**src/rtl/signal_select_ctrl.sv**
```systemverilog
`default_nettype none
// ============================================================================
// Module   : signal_select_ctrl
// Purpose  : Glitch-free sequencing of a two-input phase-signal selector
//            (reference phase vs. feedback phase). A source change waits for
//            the outgoing source to be low, blanks the muxed output for a
//            programmable gap, flips the select, then re-enables the output
//            once the incoming source is low.
// Revision : 1.0 - initial release
// ----------------------------------------------------------------------------
// Parameters
//   SYNC_STAGES    synchronizer depth per phase input (>= 2)
//   GAP_CYCLES     blanking cycles between gate-off and select flip (>= 1)
//   TIMEOUT_CYCLES max cycles spent in either WAIT state (>= 4)
//   RESET_SEL      o_selector after reset (1 = i_phi_r, 0 = i_phi_p)
//   ACT_WINDOW     activity-monitor window in cycles (monitor build only)
// Ports
//   i_clk       in   clock, all logic on the rising edge
//   i_rst       in   synchronous reset, active-high
//   i_phi_r     in   reference phase signal (asynchronous)
//   i_phi_p     in   feedback phase signal (asynchronous)
//   i_req_sel   in   requested source, level (1 = i_phi_r)
//   o_selector  out  select input of the selector mux
//   o_gate_en   out  gate enable for the muxed signal (0 = held low)
//   o_busy      out  high whenever the controller is not idle
//   o_done      out  one-cycle pulse when a switch completes
//   o_timeout   out  sticky WAIT timeout flag, cleared when a switch starts
//   o_stale     out  selected source inactive (monitor build only, else 0)
// Build option
//   SIGSEL_ACTIVITY_MON_EN  when defined, adds the source activity monitor
//                           that drives o_stale.
// ============================================================================
module signal_select_ctrl #(
  parameter int SYNC_STAGES    = 2,
  parameter int GAP_CYCLES     = 4,
  parameter int TIMEOUT_CYCLES = 1024,
  parameter int RESET_SEL      = 0,
  parameter int ACT_WINDOW     = 256
) (
  input  logic i_clk,
  input  logic i_rst,
  input  logic i_phi_r,
  input  logic i_phi_p,
  input  logic i_req_sel,
  output logic o_selector,
  output logic o_gate_en,
  output logic o_busy,
  output logic o_done,
  output logic o_timeout,
  output logic o_stale
);

  // --------------------------------------------------------------------------
  // Elaboration-time parameter sanity checks
  // --------------------------------------------------------------------------
  if (SYNC_STAGES < 2) begin : g_chk_sync
    $error("signal_select_ctrl: SYNC_STAGES must be >= 2");
  end
  if (GAP_CYCLES < 1) begin : g_chk_gap
    $error("signal_select_ctrl: GAP_CYCLES must be >= 1");
  end
  if (TIMEOUT_CYCLES < 4) begin : g_chk_to
    $error("signal_select_ctrl: TIMEOUT_CYCLES must be >= 4");
  end
  if (GAP_CYCLES >= TIMEOUT_CYCLES) begin : g_chk_gap_to
    $error("signal_select_ctrl: GAP_CYCLES must be < TIMEOUT_CYCLES");
  end
  if (ACT_WINDOW < 2) begin : g_chk_act
    $error("signal_select_ctrl: ACT_WINDOW must be >= 2");
  end

  // --------------------------------------------------------------------------
  // Constants
  // --------------------------------------------------------------------------
  // One counter serves both the gap and the wait timeouts; GAP_CYCLES is
  // always smaller than TIMEOUT_CYCLES so this width covers both.
  localparam int                 c_CNT_W     = $clog2(TIMEOUT_CYCLES);
  localparam logic [c_CNT_W-1:0] c_TO_LAST   = c_CNT_W'(TIMEOUT_CYCLES - 1);
  localparam logic [c_CNT_W-1:0] c_GAP_LAST  = c_CNT_W'(GAP_CYCLES - 1);
  localparam logic               c_RESET_SEL = (RESET_SEL != 0);

  typedef enum logic [1:0] {
    S_IDLE         = 2'd0,
    S_WAIT_OLD_LOW = 2'd1,
    S_GAP          = 2'd2,
    S_WAIT_NEW_LOW = 2'd3
  } state_t;

  // --------------------------------------------------------------------------
  // Input synchronizers
  // --------------------------------------------------------------------------
  logic [SYNC_STAGES-1:0] sync_r_q;
  logic [SYNC_STAGES-1:0] sync_p_q;
  logic                   w_phi_r_s;
  logic                   w_phi_p_s;

  always_ff @(posedge i_clk) begin
    if (i_rst) begin
      sync_r_q <= '0;
      sync_p_q <= '0;
    end else begin
      sync_r_q <= {sync_r_q[SYNC_STAGES-2:0], i_phi_r};
      sync_p_q <= {sync_p_q[SYNC_STAGES-2:0], i_phi_p};
    end
  end

  assign w_phi_r_s = sync_r_q[SYNC_STAGES-1];
  assign w_phi_p_s = sync_p_q[SYNC_STAGES-1];

  // --------------------------------------------------------------------------
  // Switch sequencer
  // --------------------------------------------------------------------------
  state_t             state_q;
  logic [c_CNT_W-1:0] cnt_q;
  logic               sel_q;
  logic               gate_q;
  logic               busy_q;
  logic               done_q;
  logic               timeout_q;

  logic               w_cur_src;
  logic               w_to_hit;
  logic               w_gap_end;

  // "Current source" follows the live select, so after the flip the WAIT_NEW
  // state automatically looks at the incoming source.
  assign w_cur_src = sel_q ? w_phi_r_s : w_phi_p_s;
  assign w_to_hit  = (cnt_q == c_TO_LAST);
  assign w_gap_end = (state_q == S_GAP) && (cnt_q == c_GAP_LAST);

  always_ff @(posedge i_clk) begin
    if (i_rst) begin
      state_q   <= S_IDLE;
      cnt_q     <= '0;
      sel_q     <= c_RESET_SEL;
      gate_q    <= 1'b1;
      busy_q    <= 1'b0;
      done_q    <= 1'b0;
      timeout_q <= 1'b0;
    end else begin
      done_q <= 1'b0;
      case (state_q)
        S_IDLE: begin
          // The request is only looked at here; a request that reverts
          // mid-switch is picked up again once the current switch is done.
          if (i_req_sel != sel_q) begin
            state_q   <= S_WAIT_OLD_LOW;
            cnt_q     <= '0;
            timeout_q <= 1'b0;
            busy_q    <= 1'b1;
          end
        end

        S_WAIT_OLD_LOW: begin
          if (!w_cur_src || w_to_hit) begin
            // Gate off while the outgoing source is low (or give up waiting).
            gate_q  <= 1'b0;
            cnt_q   <= '0;
            state_q <= S_GAP;
            if (w_cur_src) begin
              timeout_q <= 1'b1;
            end
          end else begin
            cnt_q <= cnt_q + 1'b1;
          end
        end

        S_GAP: begin
          if (w_gap_end) begin
            // Gate is already off, so the select can change without a runt.
            sel_q   <= ~sel_q;
            cnt_q   <= '0;
            state_q <= S_WAIT_NEW_LOW;
          end else begin
            cnt_q <= cnt_q + 1'b1;
          end
        end

        S_WAIT_NEW_LOW: begin
          if (!w_cur_src || w_to_hit) begin
            gate_q  <= 1'b1;
            done_q  <= 1'b1;
            busy_q  <= 1'b0;
            cnt_q   <= '0;
            state_q <= S_IDLE;
            if (w_cur_src) begin
              timeout_q <= 1'b1;
            end
          end else begin
            cnt_q <= cnt_q + 1'b1;
          end
        end

        default: begin
          state_q <= S_IDLE;
          cnt_q   <= '0;
          busy_q  <= 1'b0;
          gate_q  <= 1'b1;
        end
      endcase
    end
  end

  assign o_selector = sel_q;
  assign o_gate_en  = gate_q;
  assign o_busy     = busy_q;
  assign o_done     = done_q;
  assign o_timeout  = timeout_q;

  // --------------------------------------------------------------------------
  // Source activity monitor
  // --------------------------------------------------------------------------
`ifdef SIGSEL_ACTIVITY_MON_EN
  localparam int                 c_ACT_W    = $clog2(ACT_WINDOW);
  localparam logic [c_ACT_W-1:0] c_ACT_LAST = c_ACT_W'(ACT_WINDOW - 1);

  logic               prev_r_q;
  logic               prev_p_q;
  logic [c_ACT_W-1:0] act_cnt_q;
  logic               stale_q;
  logic               w_rise;

  // Both edge detectors run all the time so the detector for the incoming
  // source is already primed when the select flips.
  assign w_rise = sel_q ? (w_phi_r_s & ~prev_r_q) : (w_phi_p_s & ~prev_p_q);

  always_ff @(posedge i_clk) begin
    if (i_rst) begin
      prev_r_q  <= 1'b0;
      prev_p_q  <= 1'b0;
      act_cnt_q <= '0;
      stale_q   <= 1'b0;
    end else begin
      prev_r_q <= w_phi_r_s;
      prev_p_q <= w_phi_p_s;
      if (w_gap_end || w_rise) begin
        act_cnt_q <= '0;
        stale_q   <= 1'b0;
      end else if (act_cnt_q == c_ACT_LAST) begin
        // Window elapsed with no edge; counter holds until the next edge.
        stale_q <= 1'b1;
      end else begin
        act_cnt_q <= act_cnt_q + 1'b1;
      end
    end
  end

  assign o_stale = stale_q;
`else
  assign o_stale = 1'b0;
`endif

endmodule
`default_nettype wire
```
**config.mk**
```make
export PLATFORM = ihp-sg13g2
export DESIGN_NAME = signal_select_ctrl
export DESIGN_NICKNAME = d
export VERILOG_FILES = /design/src/rtl/signal_select_ctrl.sv
export SDC_FILE = /design/constraint.sdc
export NUM_CORES = 1
export LEC_CHECK = 0
export ABC_AREA = 0
export BUFFER_PORTS_ARGS = -buffer_cell sg13g2_buf_4
export CORE_AREA = 22 22 85 88
export DETAILED_ROUTE_END_ITERATION = 7
export DIE_AREA = 0 0 107 110
export PLACE_DENSITY = 0.74
export SLEW_MARGIN = 20
export SYNTH_ARGS = -nofsm -noshare
export SYNTH_HDL_FRONTEND = slang
export SYNTH_SLANG_ARGS = --single-unit
```
**constraint.sdc**
```tcl
create_clock -name i_clk -period 1.2 [get_ports i_clk]
set_input_delay 0.12 -clock i_clk [delete_from_list [all_inputs] [get_ports i_clk]]
set_output_delay 0.12 -clock i_clk [all_outputs]
set_load 0.005 [all_outputs]
```
==> flow_metrics.env, run 1 <==
export IMPL_crit_family="simple AND/OR/NAND/NOR gates"
export IMPL_rsz0062_at_grt="no"
export IMPL_antenna_found_initial=0
export IMPL_cts_buffers=5
export IMPL_worstPathRequired_ps=1270
export IMPL_clock_sink_count=21
export IMPL_via_per_inst=5.080
export IMPL_nets=154
export IMPL_slew_headroom_pct=91.20
export IMPL_yosys_area_top_type="dfrbpq_1"
export IMPL_path_clk_slew_ps=60
export IMPL_finalCritPeriodShare_pct=88.78
export IMPL_hold_path_class="in2reg"
export IMPL_dr_wl_metal3_um=1072
export IMPL_portBuffers=9
export IMPL_clk_latency_ps=200
export IMPL_hpwl_um=2405
export IMPL_drt_iter0_drc=95
export IMPL_cp_max_fo=3
export IMPL_insertedDiodeCount=0
export IMPL_ys_warn_count=1
export IMPL_fin_util_pct=55.14
export IMPL_core_um2=4041
export IMPL_period_minus_slack_ps=1065
export IMPL_grtUsageTotal_pct=4.017
export IMPL_fin_worst_skew_ps=7.083
export IMPL_crit_slowest_cell="dfrbpq_1"
export IMPL_ys_types=24
export IMPL_fmax_mhz=938.7
export IMPL_power_density_nw_per_um2=615.2
export IMPL_cts_tree="built"
export IMPL_wl_metal2_um=1772
export IMPL_synth_top_area_share_pct=56.08
export IMPL_setup_violations=0
export IMPL_first_pass_iters=4
export IMPL_n_tap_cell=0
export IMPL_max_cap_viol_count=0
export IMPL_worstSetupPathType="reg2reg"
export IMPL_routedWlPerCell_um=19.82
export IMPL_io_pins=11
export IMPL_drv_fanout=0
export IMPL_finalHoldViolCount=0
export IMPL_grt_pass1_vias=806
export IMPL_syn_inst=107
export IMPL_cp_cell_sequence="nand3_1, nor4_2, buf_1, or2_1, a22oi_1, nor2_1"
export IMPL_ant_nets=0
export IMPL_fin_hold_ws_ps=70.34
export IMPL_dieArea_um2=11770
export IMPL_arrival_ps=1140
export IMPL_crit_path_end_kind="flop"
export IMPL_ctsRootBufferMaster="buf_2"
export IMPL_path_buf_inv=1
export IMPL_tightestPinTransition_ps=220.5
export IMPL_dp_cells=141
export IMPL_synth_area_top_cells="dfrbpq_1 56%, nor2_1 7.5%, xnor2_1 7.1%, nor3_1 3.5%, nor2b_1 3.0%"
export IMPL_grt_max_degree=9
export IMPL_final_layout_size_suffix_gt1_share_pct=14.67
export IMPL_finalMaxSlewViolations=0
export IMPL_row_count=17
export IMPL_syn_area_um2=1834
export IMPL_syn_area_per_cell_um2=17.14
export IMPL_peakVddDrop_uv=3731
export IMPL_cpPeakStageDelay_ps=220
export IMPL_clockBufferDepth=2
export IMPL_grt_pass1_wl_um=4932
export IMPL_die_h_um=110
export IMPL_synth_ff_type="dfrbpq_1"
export IMPL_drc=0
export IMPL_metal4_length_um=128
export IMPL_grt_overflow_total=0
export IMPL_vias=762
export IMPL_synth_seq_cells=21
export IMPL_gp_congestion=0.4964
export IMPL_cts_hold_buf=0
export IMPL_synth_seq_area_share_pct=56.08
export IMPL_area_growth_pct=21.46
export IMPL_initial_core_util_pct=45.40
export IMPL_leakagePower_nw=120.6
export IMPL_htree_num_levels=2
export IMPL_worst_setup_path_start_kind="flop"
export IMPL_outcome="complete, no violations"
export IMPL_final_cells=150
export IMPL_totalWireLength_um=2973
export IMPL_die_w_um=107
export IMPL_fin_setup_tns_ps=0
-- power breakdown --
part           switching [mW]  internal [mW]  total, mW
Sequential             0.0136          0.977      0.991
Clock                   0.153         0.0908      0.244
Combinational          0.0739         0.0619      0.136
Total                   0.241           1.13       1.37
-- stage by stage --
stage | instance area, um^2 | worst slack [ps] | power, mW
2_1_floorplan | 1980 | 215.5 | 1.091
3_3_place_gp | 2150 | 121.6 | 1.132
3_5_place_dp | 2150 | 97.89 | 1.141
4_1_cts | 2212 | 78.42 | 1.381
5_1_grt | 2228 | 2.011 | 1.421
6_report | 2228 | 134.7 | 1.371
-- cell usage after synthesis (2+ instances only) --
cell type and number:
nand2_1 6, nor4_1 2, nor2_1 19, dfrbpq_1 21, inv_1 6, nor2b_1 6, a21oi_1 4, buf_2 2
xor2_1 2, buf_1 2, o21ai_1 4, xnor2_1 9, nand2b_1 3, nand3_1 3, or2_1 3, nor3_1 7
-- flip-flops by register name, summed over array words and instances (netlist names) --
signal,cells
o_gate_en,1
cnt_q,10
sync_r_q,2
o_busy,1
o_timeout,1
o_done,1
o_selector,1
state_q,2
sync_p_q,2
-- layout make-up --
type / count / area (um^2)
Inverter: 6 / 32.66
Timing Repair Buffer: 19 / 210.5
Clock inverter: 3 / 16.33
Clock buffer: 5 / 45.36
Sequential cell: 21 / 1038
Tie cell: 22 / 159.7
Fill cell: 234 / 1813
Multi-Input combinational cell: 74 / 725.8
-- layout by cell type (no fill, tap or decap) --
cell	Yosys	final
tiehi	1	21
nor2_1	19	19
dfrbpq_1	21	16
buf_4	0	10
inv_1	6	9
xnor2_1	9	9
buf_1	2	9
nor3_1	7	7
nand2_1	6	6
nor2b_1	6	6
buf_2	2	5
dfrbpq_2	0	5
a21oi_1	4	4
o21ai_1	4	4
or2_1	3	3
nand2b_1	3	3
nand3_1	3	3
xor2_1	2	2
nor4_1	2	2
mux2_1	1	1
nand4_1	1	1
and3_1	1	1
nor4_2	1	1
nor3_2	1	1
a22oi_1	1	1
tielo	1	1
-- worst paths after layout --
| path | from | end | slack [ps] | cells after the start |
|---|---|---|---|---|
| max | cnt_q[3]$_SDFFE_PP0P_ | o_timeout$_SDFFE_PP0P_ | 130 | 6 |
| min | i_phi_p | sync_p_q[0]$_SDFF_PP0_ | 70 | 2 |
| max reg2reg | cnt_q[3]$_SDFFE_PP0P_ | o_timeout$_SDFFE_PP0P_ | 130 | 6 |
| min reg2reg | sync_p_q[0]$_SDFF_PP0_ | sync_p_q[1]$_SDFF_PP0_ | 270 | 1 |
-- cells by family (layout without fill, tap and decap cells) --
family          Yosys count  after routing  synth area share (%)
compound gates            9              9                 4.548
xor+xnor                 11             11                 8.704
buf+inv                  10             33                 3.561
flops                    21             21                 56.08
mux                       1              1                0.9891
other cells               2             22                0.7913
simple gates             53             53                 25.32
-- layer usage --
metal	part of all wire, %	track usage (%)
Metal2	60	11.52
Metal3	36	5.255
Metal4	4.3	0
Metal5	0	0
-- what timing repair did --
action,4_1_cts,5_1_grt
setup buffers,0,1
setup endpoints to repair,0,10
endpoints found under the hold margin,0,0
resized for setup,0,5
No activity file was read; power rests on OpenSTA's default activity.
==> run 2, diff against run 1 <==
--- a/config.mk
+++ b/config.mk
@@ -10,7 +10,7 @@
 export CORE_AREA = 22 22 85 88
 export DETAILED_ROUTE_END_ITERATION = 7
 export DIE_AREA = 0 0 107 110
-export PLACE_DENSITY = 0.74
+export PLACE_DENSITY = 0.68
 export SLEW_MARGIN = 20
 export SYNTH_ARGS = -nofsm -noshare
 export SYNTH_HDL_FRONTEND = slang
==> flow_metrics.env, run 2 (same netlist as run 1, synthesis figures left out) <==
export IMPL_arrival_ps=1150
export IMPL_finalHoldViolCount=0
export IMPL_area_growth_pct=19.78
export IMPL_clockBufferDepth=2
export IMPL_fin_worst_skew_ps=1.749
export IMPL_path_clk_slew_ps=60
export IMPL_cts_tree="built"
export IMPL_vias=750
export IMPL_first_pass_iters=4
export IMPL_cp_cell_sequence="nand3_1, nor4_2, buf_1, o21ai_1, nand2_1, a21oi_1"
export IMPL_power_density_nw_per_um2=618.6
export IMPL_die_h_um=110
export IMPL_totalWireLength_um=2739
export IMPL_cts_hold_buf=0
export IMPL_hold_path_class="in2reg"
export IMPL_outcome="complete, no violations"
export IMPL_place_area_um2=2136
export IMPL_clk_latency_ps=190
export IMPL_tightestPinTransition_ps=206.9
export IMPL_worstSetupPathType="reg2reg"
export IMPL_cp_max_fo=4
export IMPL_fin_area_um2=2197
export IMPL_cts_setup_buffers=0
export IMPL_cts_buffers=5
export IMPL_leakagePower_nw=122.2
export IMPL_clock_sink_count=21
export IMPL_grt_max_degree=9
export IMPL_die_w_um=107
export IMPL_cpPeakStageDelay_ps=240
export IMPL_drv_fanout=0
export IMPL_portBuffers=9
export IMPL_dieArea_um2=11770
export IMPL_initial_core_util_pct=45.40
export IMPL_max_cap_viol_count=0
export IMPL_final_layout_size_suffix_gt1_share_pct=10.81
export IMPL_setup_violations=0
export IMPL_grt_pass1_vias=793
export IMPL_finalCritPeriodShare_pct=89.91
export IMPL_dr_wl_metal3_um=1078
export IMPL_worst_setup_path_start_kind="flop"
export IMPL_post_cts_resized=0
export IMPL_insertedDiodeCount=0
export IMPL_nets=152
export IMPL_drc=0
export IMPL_antenna_found_initial=0
export IMPL_grt_overflow_total=0
export IMPL_row_count=17
export IMPL_core_um2=4041
export IMPL_grt_pass1_wl_um=4536
export IMPL_metal4_length_um=74
export IMPL_finalMaxSlewViolations=0
export IMPL_routedWlPerCell_um=18.51
export IMPL_hpwl_um=2181
export IMPL_crit_family="simple AND/OR/NAND/NOR gates"
export IMPL_crit_slowest_cell="dfrbpq_1"
export IMPL_regMostFlops="cnt_q"
export IMPL_largest_reg_flops=10
export IMPL_n_tap_cell=0
export IMPL_wl_metal2_um=1586
export IMPL_fin_setup_tns_ps=0
export IMPL_via_per_inst=5.068
export IMPL_rsz0062_at_grt="no"
export IMPL_crit_path_end_kind="flop"
export IMPL_fmax_mhz=926.9
export IMPL_htree_num_levels=2
export IMPL_ctsRootBufferMaster="buf_2"
export IMPL_slew_headroom_pct=91.75
export IMPL_worstPathRequired_ps=1270
export IMPL_gp_congestion=0.4767
export IMPL_peakVddDrop_uv=2730
export IMPL_period_minus_slack_ps=1079
export IMPL_ant_nets=0
export IMPL_grtUsageTotal_pct=3.612
export IMPL_path_buf_inv=1
export IMPL_drt_iter0_drc=88
export IMPL_io_pins=11
export IMPL_layout_common_cells="21 x dfrbpq_1, 21 x tiehi, 19 x nor2_1"
==> run 2: changes by cell type in the layout (fill, tap and decap cells not counted), sizes merged <==
cell,previous run,this run
buf,24,22
==> run 2: worst paths after layout <==
kind	depth (start not counted)	to	from	slack [ps]
worst max-delay path	6	o_busy$_SDFFE_PP0P_	cnt_q[7]$_SDFFE_PP0P_	120
worst min-delay path	2	sync_p_q[0]$_SDFF_PP0_	i_phi_p	70
worst min register to register	1	sync_p_q[1]$_SDFF_PP0_	sync_p_q[0]$_SDFF_PP0_	270
worst max register to register	6	o_busy$_SDFFE_PP0P_	cnt_q[7]$_SDFFE_PP0P_	120
==> run 2: worst reg2reg max path, stage by stage, from the launching register on <==
cell and delay, ps:
dfrbpq_1 240, nand3_1 150, nor4_2 180, buf_1 130, o21ai_1 110, nand2_1 70
a21oi_1 80
==> run 2: final cells by class <==
class,count,area [um^2]
fillers,227,1843
flip-flops and latches,21,1029
multi-input cells,74,725.8
repair buffers,17,188.7
tie cells,22,159.7
clock buffers,5,45.36
inverters,6,32.66
clock inverters,3,16.33
==> run 2: routing by layer <==
metal   up-vias  share of wire [%]  global-route usage [%]
Metal5        -                  0                       0
Metal4        0                2.7                       0
Metal3       17                 39                   5.096
Metal2      312                 58                   9.886
Metal1      421                  -                       -
==> run 2: stage by stage <==
step / total power, mW / utilization (%) / instances / setup WS, ps / hold slack [ps]
finish: 1.359 / 54.38 / 148 / 121.1 / 69.82
global route: 1.409 / 54.38 / 148 / 14.57 / 49.84
CTS: 1.368 / 54.38 / 148 / 104.3 / 62.32
detailed placement: 1.135 / 52.85 / 140 / 125.8 / 253.3
global placement: 1.131 / 52.85 / 140 / 169.3 / 248.1
floorplan: 1.091 / - / 127 / 215.5 / 178.7
==> run 2: report_power, final <==
part           switching [mW]  total [mW]  internal (mW)
combinational          0.0681       0.127         0.0587
clock                   0.149       0.240         0.0908
sequential             0.0175       0.993          0.975
